### src/rtl/fetch_stage_pkg.sv
// Shared fetch-stage definitions.
// Holds the word width, opcode field position and FSM state encodings.
package fetch_stage_pkg;

    localparam int WORD_W = 8;
    localparam int OP_HI  = 7;
    localparam int OP_LO  = 5;

    typedef logic [WORD_W-1:0] word_t;

    typedef enum logic [1:0] {
        FILL = 2'd0,
        RUN  = 2'd1,
        HOLD = 2'd2
    } fetch_state_t;

endpackage

### src/rtl/fetch_stage_skid.sv
// One-entry skid buffer.
// Parks a ROM response while decode stalls.
import fetch_stage_pkg::*;

module fetch_stage_skid (
    input  logic       clock,
    input  logic       reset,
    input  logic       load,
    input  logic       clear,
    input  logic [7:0] din,
    output logic [7:0] dout
);

    word_t data;

    always_ff @(posedge clock) begin
        if (reset || clear) begin
            data <= '0;
        end else if (load) begin
            data <= din;
        end
    end

    assign dout = data;

endmodule

### src/rtl/fetch_stage.sv
// Instruction fetch: PC, sync ROM interface, IF/ID register.
// Absorbs decode stalls in a skid entry; flushes on redirect.
import fetch_stage_pkg::*;

module fetch_stage #(
    parameter logic [7:0] RESET_PC = 8'h00
) (
    input  logic       clock,
    input  logic       reset,
    input  logic       stall,
    input  logic       redirect,
    input  logic [7:0] target,
    output logic [7:0] imemAddr,
    input  logic [7:0] imemData,
    output logic [7:0] pcOut,
    output logic [7:0] instOut,
    output logic       validOut
);

    fetch_state_t state, stateNext;

    word_t pcFetch, pcFetchNext;
    word_t respPc, respPcNext;
    word_t pcOutNext, instOutNext;
    logic  validNext;
    logic  skidLoad, skidClear;
    word_t skidInst;

    fetch_stage_skid u_skid (
        .clock (clock),
        .reset (reset),
        .load  (skidLoad),
        .clear (skidClear),
        .din   (imemData),
        .dout  (skidInst)
    );

    always_comb begin
        stateNext   = state;
        pcFetchNext = pcFetch;
        respPcNext  = respPc;
        pcOutNext   = pcOut;
        instOutNext = instOut;
        validNext   = validOut;
        skidLoad    = 1'b0;
        skidClear   = 1'b0;
        if (redirect) begin
            pcFetchNext = target;
            validNext   = 1'b0;
            skidClear   = 1'b1;
            stateNext   = FILL;
        end else begin
            unique case (state)
                FILL: begin
                    if (!stall) begin
                        respPcNext  = pcFetch;
                        pcFetchNext = pcFetch + 8'd1;
                        validNext   = 1'b0;
                        stateNext   = RUN;
                    end
                end
                RUN: begin
                    if (stall) begin
                        skidLoad  = 1'b1;
                        stateNext = HOLD;
                    end else begin
                        pcOutNext   = respPc;
                        instOutNext = imemData;
                        validNext   = 1'b1;
                        respPcNext  = pcFetch;
                        pcFetchNext = pcFetch + 8'd1;
                    end
                end
                HOLD: begin
                    // ROM output here is mem[pcFetch]; it is consumed next cycle in RUN
                    if (!stall) begin
                        pcOutNext   = respPc;
                        instOutNext = skidInst;
                        validNext   = 1'b1;
                        respPcNext  = pcFetch;
                        pcFetchNext = pcFetch + 8'd1;
                        stateNext   = RUN;
                    end
                end
                default: begin
                    validNext = 1'b0;
                    stateNext = FILL;
                end
            endcase
        end
    end

    always_ff @(posedge clock) begin
        if (reset) begin
            state    <= FILL;
            pcFetch  <= RESET_PC;
            respPc   <= '0;
            pcOut    <= '0;
            instOut  <= '0;
            validOut <= 1'b0;
        end else begin
            state    <= stateNext;
            pcFetch  <= pcFetchNext;
            respPc   <= respPcNext;
            pcOut    <= pcOutNext;
            instOut  <= instOutNext;
            validOut <= validNext;
        end
    end

    assign imemAddr = pcFetch;

endmodule

### config.mk
export PLATFORM = asap7
export DESIGN_NAME = fetch_stage
export DESIGN_NICKNAME = d
export VERILOG_FILES = /design/src/rtl/fetch_stage_pkg.sv /design/src/rtl/fetch_stage_skid.sv /design/src/rtl/fetch_stage.sv
export SDC_FILE = /design/constraint.sdc
export NUM_CORES = 1
export LEC_CHECK = 0
export ABC_CLOCK_PERIOD_IN_PS = 400
export BUFFER_PORTS_ARGS = -buffer_cell BUFx2_ASAP7_75t_R
export CAP_MARGIN = 20
export CELL_PAD_IN_SITES_DETAIL_PLACEMENT = 2
export CELL_PAD_IN_SITES_GLOBAL_PLACEMENT = 2
export CORE_UTILIZATION = 38
export CORNER = BC
export CTS_BUF_LIST = BUFx4_ASAP7_75t_R BUFx8_ASAP7_75t_R BUFx16f_ASAP7_75t_R
export DETAILED_ROUTE_END_ITERATION = 12
export GPL_TIMING_DRIVEN = 0
export PLACE_DENSITY = 0.86
export SYNTH_ARGS = -nofsm -noshare
export SYNTH_HDL_FRONTEND = slang
export SYNTH_SLANG_ARGS = --single-unit
### constraint.sdc
# times in ps, capacitances in fF
create_clock -name clock -period 400 [get_ports clock]
set_clock_uncertainty 20 [all_clocks]
set_input_delay 20 -clock clock [delete_from_list [all_inputs] [get_ports clock]]
set_output_delay 20 -clock clock [all_outputs]
set_load 5 [all_outputs]
[After elaboration in Yosys (flattened, before gate mapping)]
Index checks and enable logic that the tools add are counted.
Widths: inputs -> output; s select.
Word-level totals
  bits in registers: 43
  output and inout bits: 25
  bits of input ports: 20
Cells by class
  reductions and logical operators: 14
  muxes and demuxes: 16
  $add $sub $neg: 1
  eq/ne operators: 9
  bitwise logic cells: 2
Operators by type and width (count)
  $mux 8: 5
  $pmux 8 s2: 1
  $ne 2x2->1 const B: 6
  $add 8x1->8 const B: 1
  $mux 1: 6
  $reduce_and 2->1: 3
  $reduce_and 3->1: 2
  $reduce_or 2->1: 3
  $mux 2: 2
  $pmux 2 s2: 1
  $reduce_and 4->1: 1
  $reduce_bool 2->1: 2
  $reduce_or 3->1: 1
  $eq 2x1->1 const B: 1
  $eq 2x2->1 const B: 1
  $logic_not 2->1: 1
  $ne 2x1->1 const B: 1
  $not 1->1: 2
  $pmux 1 s2: 1
  $logic_or 1x1->1: 1

[Logic depth before layout (Yosys ltp)]
Gate-level depths: netlist of run 1.
  depth in word-level cells: 4
  gate-level depth with buffers: 7
  mapped depth without buffers: 4

[By module]
A second synthesis of run 1 with hierarchy kept.
Unflattened totals
  cells, all modules: 245
  area total of the unflattened synthesis: 29.816 um^2
Modules (own cells, without submodules)
  fetch_stage: sequential area each 10.206 um^2, instances 1, area an instance 24.567 um^2, cells each 203
  fetch_stage_skid: sequential area each 2.333 um^2, instances 1, area an instance 5.249 um^2, cells each 42

[Worst setup path after synthesis of run 1]
No wires, ideal clock.
  kind: register to register
  start point: reg state[1]
  end point: reg respPc[6]
  data required time: 364.7 ps
  stages on the path, launching flop included: 7
  path buffers: 2
  setup time: 15.3 ps
  setup slack: 205.7 ps
  arrival: 159.0 ps
  cells stage by stage: DFFHQNx1 > NOR2x2 > OR3x1 > BUFx6f > BUFx6f > NAND2x1 > OA211x2
On the way
  word-level cells in the longest chain between the ends: 3
Ends and longest elaborated chain
  start, declared: RTL line fetch_stage.sv:20  | fetch_state_t state, stateNext;
  start signal, assigned: RTL line fetch_stage.sv:102  | state <= stateNext;
  $eq 2x2->1, or another cell as far along: RTL line fetch_stage.sv:53  | unique case (state)
  $reduce_or 3->1 (no source line) *
  $reduce_and 3->1 (no source line) *
  end signal, assigned: RTL line fetch_stage.sv:104  | respPc <= respPcNext;
  end, declared: RTL line fetch_stage.sv:23  | word_t respPc, respPcNext;
Every way passes the cells marked *; elsewhere a longest branch is shown, timed or not.
A chain may end at the register's enable or synchronous reset.

[Worst setup path after layout of run 1]
  start point: reg state[1]
  end point: reg u_skid.data[1] (netlist: u_skid.dout[1])
On the way
  word-level cells in the longest chain between the ends: 3
Ends and longest elaborated chain
  $eq 2x1->1: RTL line fetch_stage.sv:53
  $mux 1: RTL line fetch_stage.sv:53
  $mux 1: RTL line fetch_stage.sv:47  | if (redirect) begin
  end signal, assigned: RTL line fetch_stage_skid.sv:20  | data <= din;
  end, declared: RTL line fetch_stage_skid.sv:14  | word_t data;
Every way passes these cells.

==> results of run 1 <==
[final cells by class]
| type | count | area, um2 |
|---|---|---|
| Fill cell | 534 | 37.14 |
| Timing Repair Buffer | 83 | 6.051 |
| Buffer | 14 | 1.545 |
| Clock inverter | 2 | 0.1458 |
| Tap cell | 64 | 1.866 |
| Sequential cell | 43 | 12.54 |
| Inverter | 39 | 1.735 |
| Clock buffer | 6 | 0.8311 |
| Multi-Input combinational cell | 128 | 13.73 |
[Yosys cell counts (3+ instances only)]
cell type / count / share of area
OA21x2: 3 / 0.010
AO21x1: 12 / 0.036
OA211x2: 35 / 0.14
OR4x1: 4 / 0.014
BUFx6f: 4 / 0.020
AND3x1: 7 / 0.021
DFFHQNx1: 43 / 0.42
BUFx2: 8 / 0.020
NAND2x1: 29 / 0.086
INVx1: 38 / 0.056
AOI211x1: 8 / 0.047
OR3x1: 6 / 0.018
AND4x1: 5 / 0.017
NOR2x1: 5 / 0.015
[layer usage]
layer | up-vias | part of all wire
M4 | 29 | 0.065
M1 | 940 | -
M2 | 1231 | 0.40
M7 | - | 0
M6 | 0 | 0
M5 | 0 | 0.051
M3 | 104 | 0.48
[cells by family (layout without fill, tap and decap cells)]
group / count (synthesis) / in the layout / synth area share
AO/OA/AOI/OAI: 62 / 62 / 0.2481
XOR/XNOR: 3 / 3 / 0.01727
buffers and inverters: 53 / 144 / 0.1110
flip-flops: 43 / 43 / 0.4243
AND/OR/NAND/NOR: 63 / 63 / 0.1993
[per-stage QoR]
step	utilization	setup slack (ps)	hold WS (ps)
final	0.5087	194.6	0.8605
after global routing	0.5087	190.4	1.053
after CTS	0.5087	197.2	0.1848
after detailed placement	0.4572	196.3	17.34
after global placement	0.4572	197.9	17.25
after floorplan	-	205.7	11.08
[worst max-delay path by stage]
stage	cells past startpoint	end	slack (ps)
final	6	u_skid.dout[1]$_SDFFE_PP0P_	195
after CTS	6	u_skid.dout[0]$_SDFFE_PP0P_	197
after global placement	6	u_skid.dout[6]$_SDFFE_PP0P_	198
after detailed placement	6	u_skid.dout[6]$_SDFFE_PP0P_	196
after floorplan	6	respPc[6]$_SDFFE_PP0P_	206
after global routing	6	u_skid.dout[1]$_SDFFE_PP0P_	190
[registers in the layout, indices dropped and copies added, names as in the netlist]
register / count
respPc: 8
pcOut: 8
u_skid.dout: 8
instOut: 8
imemAddr: 8
validOut: 1
state: 2
[where the power goes]
| part | internal, mW | switching (mW) |
|---|---|---|
| clock | 0.0551 | 0.0575 |
| combinational | 0.0283 | 0.0289 |
| sequential | 0.169 | 0.00567 |
[tightest hold or removal path, delay by kind of cell]
kind	cells	cell delay [ps]
compound gates	1	20
buf+inv	2	30
simple gates	1	6
==> flow_summary.ini, run 1 <==
[die]
die_area_um2 = 117.0
die_h_um = 10.82
rows = 32
ios = 45
fp.coreArea_um2 = 75.58
start_util = 0.3910
chipWidth_um = 10.82

[flow_run]
cap_viol_max_count = 0

[cells_and_area]
insertedDiodeCount = 0
final_common_cell = BUFx2
instances_no_fill = 379
syn2layout_area_growth_pct = 30.09
drive_above_1_share = 0.4762
design_area_um2 = 38.45
final_cell_mix = 91 x BUFx2, 43 x DFFHQNx1, 38 x INVx1
nNetsFinal = 334

[grt]
grt.busiest_layer = M2
grt_first_pass_wirelength_um = 1105
grt_overflow = 0
grtUsagem2 = 0.1603
grt_pass1_vias = 2367
grt_start_max_net_pins = 15
gr-usage-all-layers = 0.07629
m3_usage = 0.1597
m4_usage = 0.02175

[sta]
finalMaxSlewViolations = 0
rsz0062_at_grt = no
relSlewSlack = 0.7924
hold_viol_final = 0
finalCriticalPeriod_ps = 205.4
setup_tns_ps = 0
fmax_mhz = 4868
finalCritPeriodShare = 0.5136
finalSetupViolCount = 0
worst_pin_slew_ps = 66.42

[clock_network]
clock_latency_ps = 43
cts_made_buffers = 5
htreeDepth = 2
cts_sinks = 43
clockBufferDepth = 2
cts_setup_buffers = 0
cts_tree = done
cts_root_buf = BUFx4
clk_pin_slew_ps = 20
postCtsHoldBufs = 40
cts_resized = 0

[setup_path]
startpoint_type = flop
crit_chain = INVx3 -> OR4x1 -> BUFx6f -> BUFx6f -> OA211x2 -> BUFx2
cpLargestDelayFamily = buffers and inverters
worst-path-max-fanout = 10
setup.worst_path.start = state[1]$_SDFFE_PP0P_
worstSetupPathType = reg -> reg
end_kind = flop
cp_slowest_stage_delay_ps = 61
cp.required_ps = 421
worstPathArrival_ps = 227
crit_path_top_delay_cell = DFFHQNx1
cp_num_buf_inv = 4
ff2ff_path_depth = 6
timing.rr.end = u_skid.dout[1]$_SDFFE_PP0P_
reg2reg_slack_ps = 195
crit_path_frequent_cell = BUFx6f
r2r-start = state[1]$_SDFFE_PP0P_

[routing]
wl_per_cell_um = 1.826
wl_m4_um = 45
num_vias = 2304
drtPass1Iterations = 4
wl_um = 692
post_drt_via_cell_ratio = 6.079
wirelength_m2_um = 276
first_iter_violations = 58
antenna_left = 0
routed-wl-m3_um = 335
drc = 0

[yosys]
ys_types = 31
synth_area_um2 = 29.55
yosysWarnings = 1
synth_seq_cells = 43
synthCells = 224
avgSynthCellArea_um2 = 0.1319
seq_area_frac_synth = 0.4243
async_reset_ff_frac = 0
ys.flop_type = DFFHQNx1
syn-num-nets = 244

[power_and_ir_drop]
powerDensity_nw_per_um2 = 8954
total_power_mw = 0.3443
cellLeakagePower_nw = 23.71
ir_drop_uv = 1828

[placed_design]
dp_hpwl_um = 456
placed_cells = 331
portBuffers = 43
placed_area_um2 = 34.55
place.gp.congestion = 0.5153

[min_path]
hold_depth = 4
min_to = imemAddr[1]$_SDFFE_PP0P_
min-delay-start = redirect
hold_path.class = in -> reg

[status]
status = completed
(Power assumes the default switching activity.)
==> inputs of run 2 (changes only) <==
- ABC_CLOCK_PERIOD_IN_PS: 400 -> 210
- CORE_UTILIZATION: 38 -> 36
- PLACE_DENSITY: 0.86 -> 0.82
- clock period: 400 -> 210 ps (I/O delays scaled with it)
==> run 2 against run 1 <==
Effect of this change:
- sequential cell count stayed put
- cell area is 3.6% higher
- non-clock buffer count is 22 higher
- sequential share of layout area is 1.1 points lower
- total power is 79% higher
- largest cell class unchanged
==> flow_summary.ini, run 2 (synthesized netlist as in run 1, its figures left out) <==
[sta]
whs_ps = 3.089
finalMaxSlewViolations = 0
worst_pin_slew_ps = 67.56
setup_tns_ps = 0
hold_viol_final = 0
finalCriticalPeriod_ps = 207.0
finalCritPeriodShare = 0.9855
rsz0062_at_grt = no
setup_slack_ps = 3.046
relSlewSlack = 0.7889
fmax_mhz = 4832
finalSetupViolCount = 0

[cells_and_area]
regArea_um2 = 12.57
n_fill_cell = 585
final_common_cell = BUFx2
drive_above_1_share = 0.5163
insertedDiodeCount = 0
design_area_um2 = 39.85
multiInputGateArea_um2 = 13.73
syn2layout_area_growth_pct = 34.83
nNetsFinal = 356
final_cell_mix = 113 x BUFx2, 41 x DFFHQNx1, 38 x INVx1

[setup_path]
worstPathArrival_ps = 224
cp_num_buf_inv = 1
setup.worst_path.start = imemAddr[1]$_SDFFE_PP0P_
crit_cells = 5
worstSetupPathType = reg -> reg
cp_slowest_stage_delay_ps = 52
reg2reg_slack_ps = 3
end_kind = flop
crit_path_top_delay_cell = DFFHQNx2
cpLargestDelayFamily = simple AND/OR/NAND/NOR gates
cp.required_ps = 227
worst-path-max-fanout = 6
crit_chain = OR5x1 -> OR3x1 -> NAND3x1 -> AND4x2 -> BUFx2
r2r-start = imemAddr[1]$_SDFFE_PP0P_
timing.rr.end = imemAddr[7]$_SDFFE_PP0P_
ff2ff_path_depth = 5
startpoint_type = flop

[grt]
gr-usage-all-layers = 0.07731
grt_pass1_vias = 2552
grt_overflow = 0
grt_start_max_net_pins = 14
grt_first_pass_wirelength_um = 1214

[min_path]
hold_path.class = in -> reg
min_to = u_skid.dout[6]$_SDFFE_PP0P_
hold_depth = 5
min-delay-start = imemData[6]

[status]
status = completed

[power_and_ir_drop]
p_sw_mw = 0.1735
seqPwrFrac = 0.539
cellLeakagePower_nw = 24.64
p_comb_frac = 0.190
ir_drop_uv = 3401
powerDensity_nw_per_um2 = 15500
power_frac_clock = 0.271
p_sw_frac = 0.2809
intPower_mw = 0.4442

[routing]
wl_per_cell_um = 1.821
post_drt_via_cell_ratio = 5.834
first_iter_violations = 45
num_vias = 2351
antenna_left = 0
drc = 0
wl_um = 734
drtPass1Iterations = 3

[die]
fp.coreArea_um2 = 80.35
ios = 45
die_area_um2 = 122.3
chipWidth_um = 11.06
start_util = 0.3678
rows = 33
die_h_um = 11.06

[placed_design]
placed_area_um2 = 34.61
dp_hpwl_um = 489.6
dp_slack_ps = 4.191
portBuffers = 43
place.gp.congestion = 0.5353

[clock_network]
clk_pin_slew_ps = 20
cts_made_buffers = 5
cts_tree = done
cts_setup_buffers = 0
clock_latency_ps = 42
clockBufferDepth = 2
htreeDepth = 2
cts_root_buf = BUFx4
cts_sinks = 43

[flow_run]
cap_viol_max_count = 0
==> run 2: metrics by stage <==
| step | instances | total power, mW | util |
|---|---|---|---|
| after CTS | 402 | 0.6190 | 0.4946 |
| after floorplan | 224 | 0.4122 | - |
| after global placement | 333 | 0.4364 | 0.4308 |
| after global routing | 403 | 0.6345 | 0.4959 |
| after detailed placement | 333 | 0.4377 | 0.4308 |
| final | 403 | 0.6177 | 0.4959 |
==> run 2: worst min-delay path, delay by kind of cell <==
family,cells,cell delay (ps)
AO/OA/AOI/OAI,1,21
buffers and inverters,4,47
==> run 2: worst max-delay path by stage <==
stage | to
CTS | imemAddr[7]$_SDFFE_PP0P_
global placement | u_skid.dout[6]$_SDFFE_PP0P_
floorplan | respPc[6]$_SDFFE_PP0P_
finish | imemAddr[7]$_SDFFE_PP0P_
detailed placement | u_skid.dout[6]$_SDFFE_PP0P_
global route | imemAddr[7]$_SDFFE_PP0P_
==> run 2: area by class of cell <==
| class | count | share of cell area |
|---|---|---|
| plain buffers | 14 | 0.03879 |
| clock buffers | 5 | 0.01281 |
| clock inverters | 3 | 0.004391 |
| inverters | 39 | 0.04354 |
| multi-input cells | 128 | 0.3447 |
| flip-flops and latches | 43 | 0.3154 |
| well taps | 66 | 0.04830 |
| repair buffers | 105 | 0.1921 |
==> run 2: per-layer routing <==
metal | wire, um | global-route usage | vias up
M1 | - | - | 985
M2 | 285 | 0.1510 | 1269
M3 | 391 | 0.1772 | 68
M4 | 36 | 0.02464 | 29
M5 | 20 | 0.01911 | 0
M6 | 0 | 0 | 0
M7 | 0 | 0 | -
==> run 2: timing repair <==
| action | in CTS | in global routing |
|---|---|---|
| hold buffers | 61 | 1 |
| endpoints found under the hold margin | 27 | 1 |
| endpoints found under the setup margin | 0 | 4 |
| resized for setup | 0 | 2 |
==> run 2: power by group through the flow <==
stage          combinational (mW)  clock [mW]  sequential (mW)
3_3_place_gp               0.0922           0            0.344
5_1_grt                     0.123       0.178            0.333
4_1_cts                     0.116       0.170            0.333
3_5_place_dp               0.0933           0            0.344
2_1_floorplan              0.0691           0            0.343
6_report                    0.117       0.168            0.333
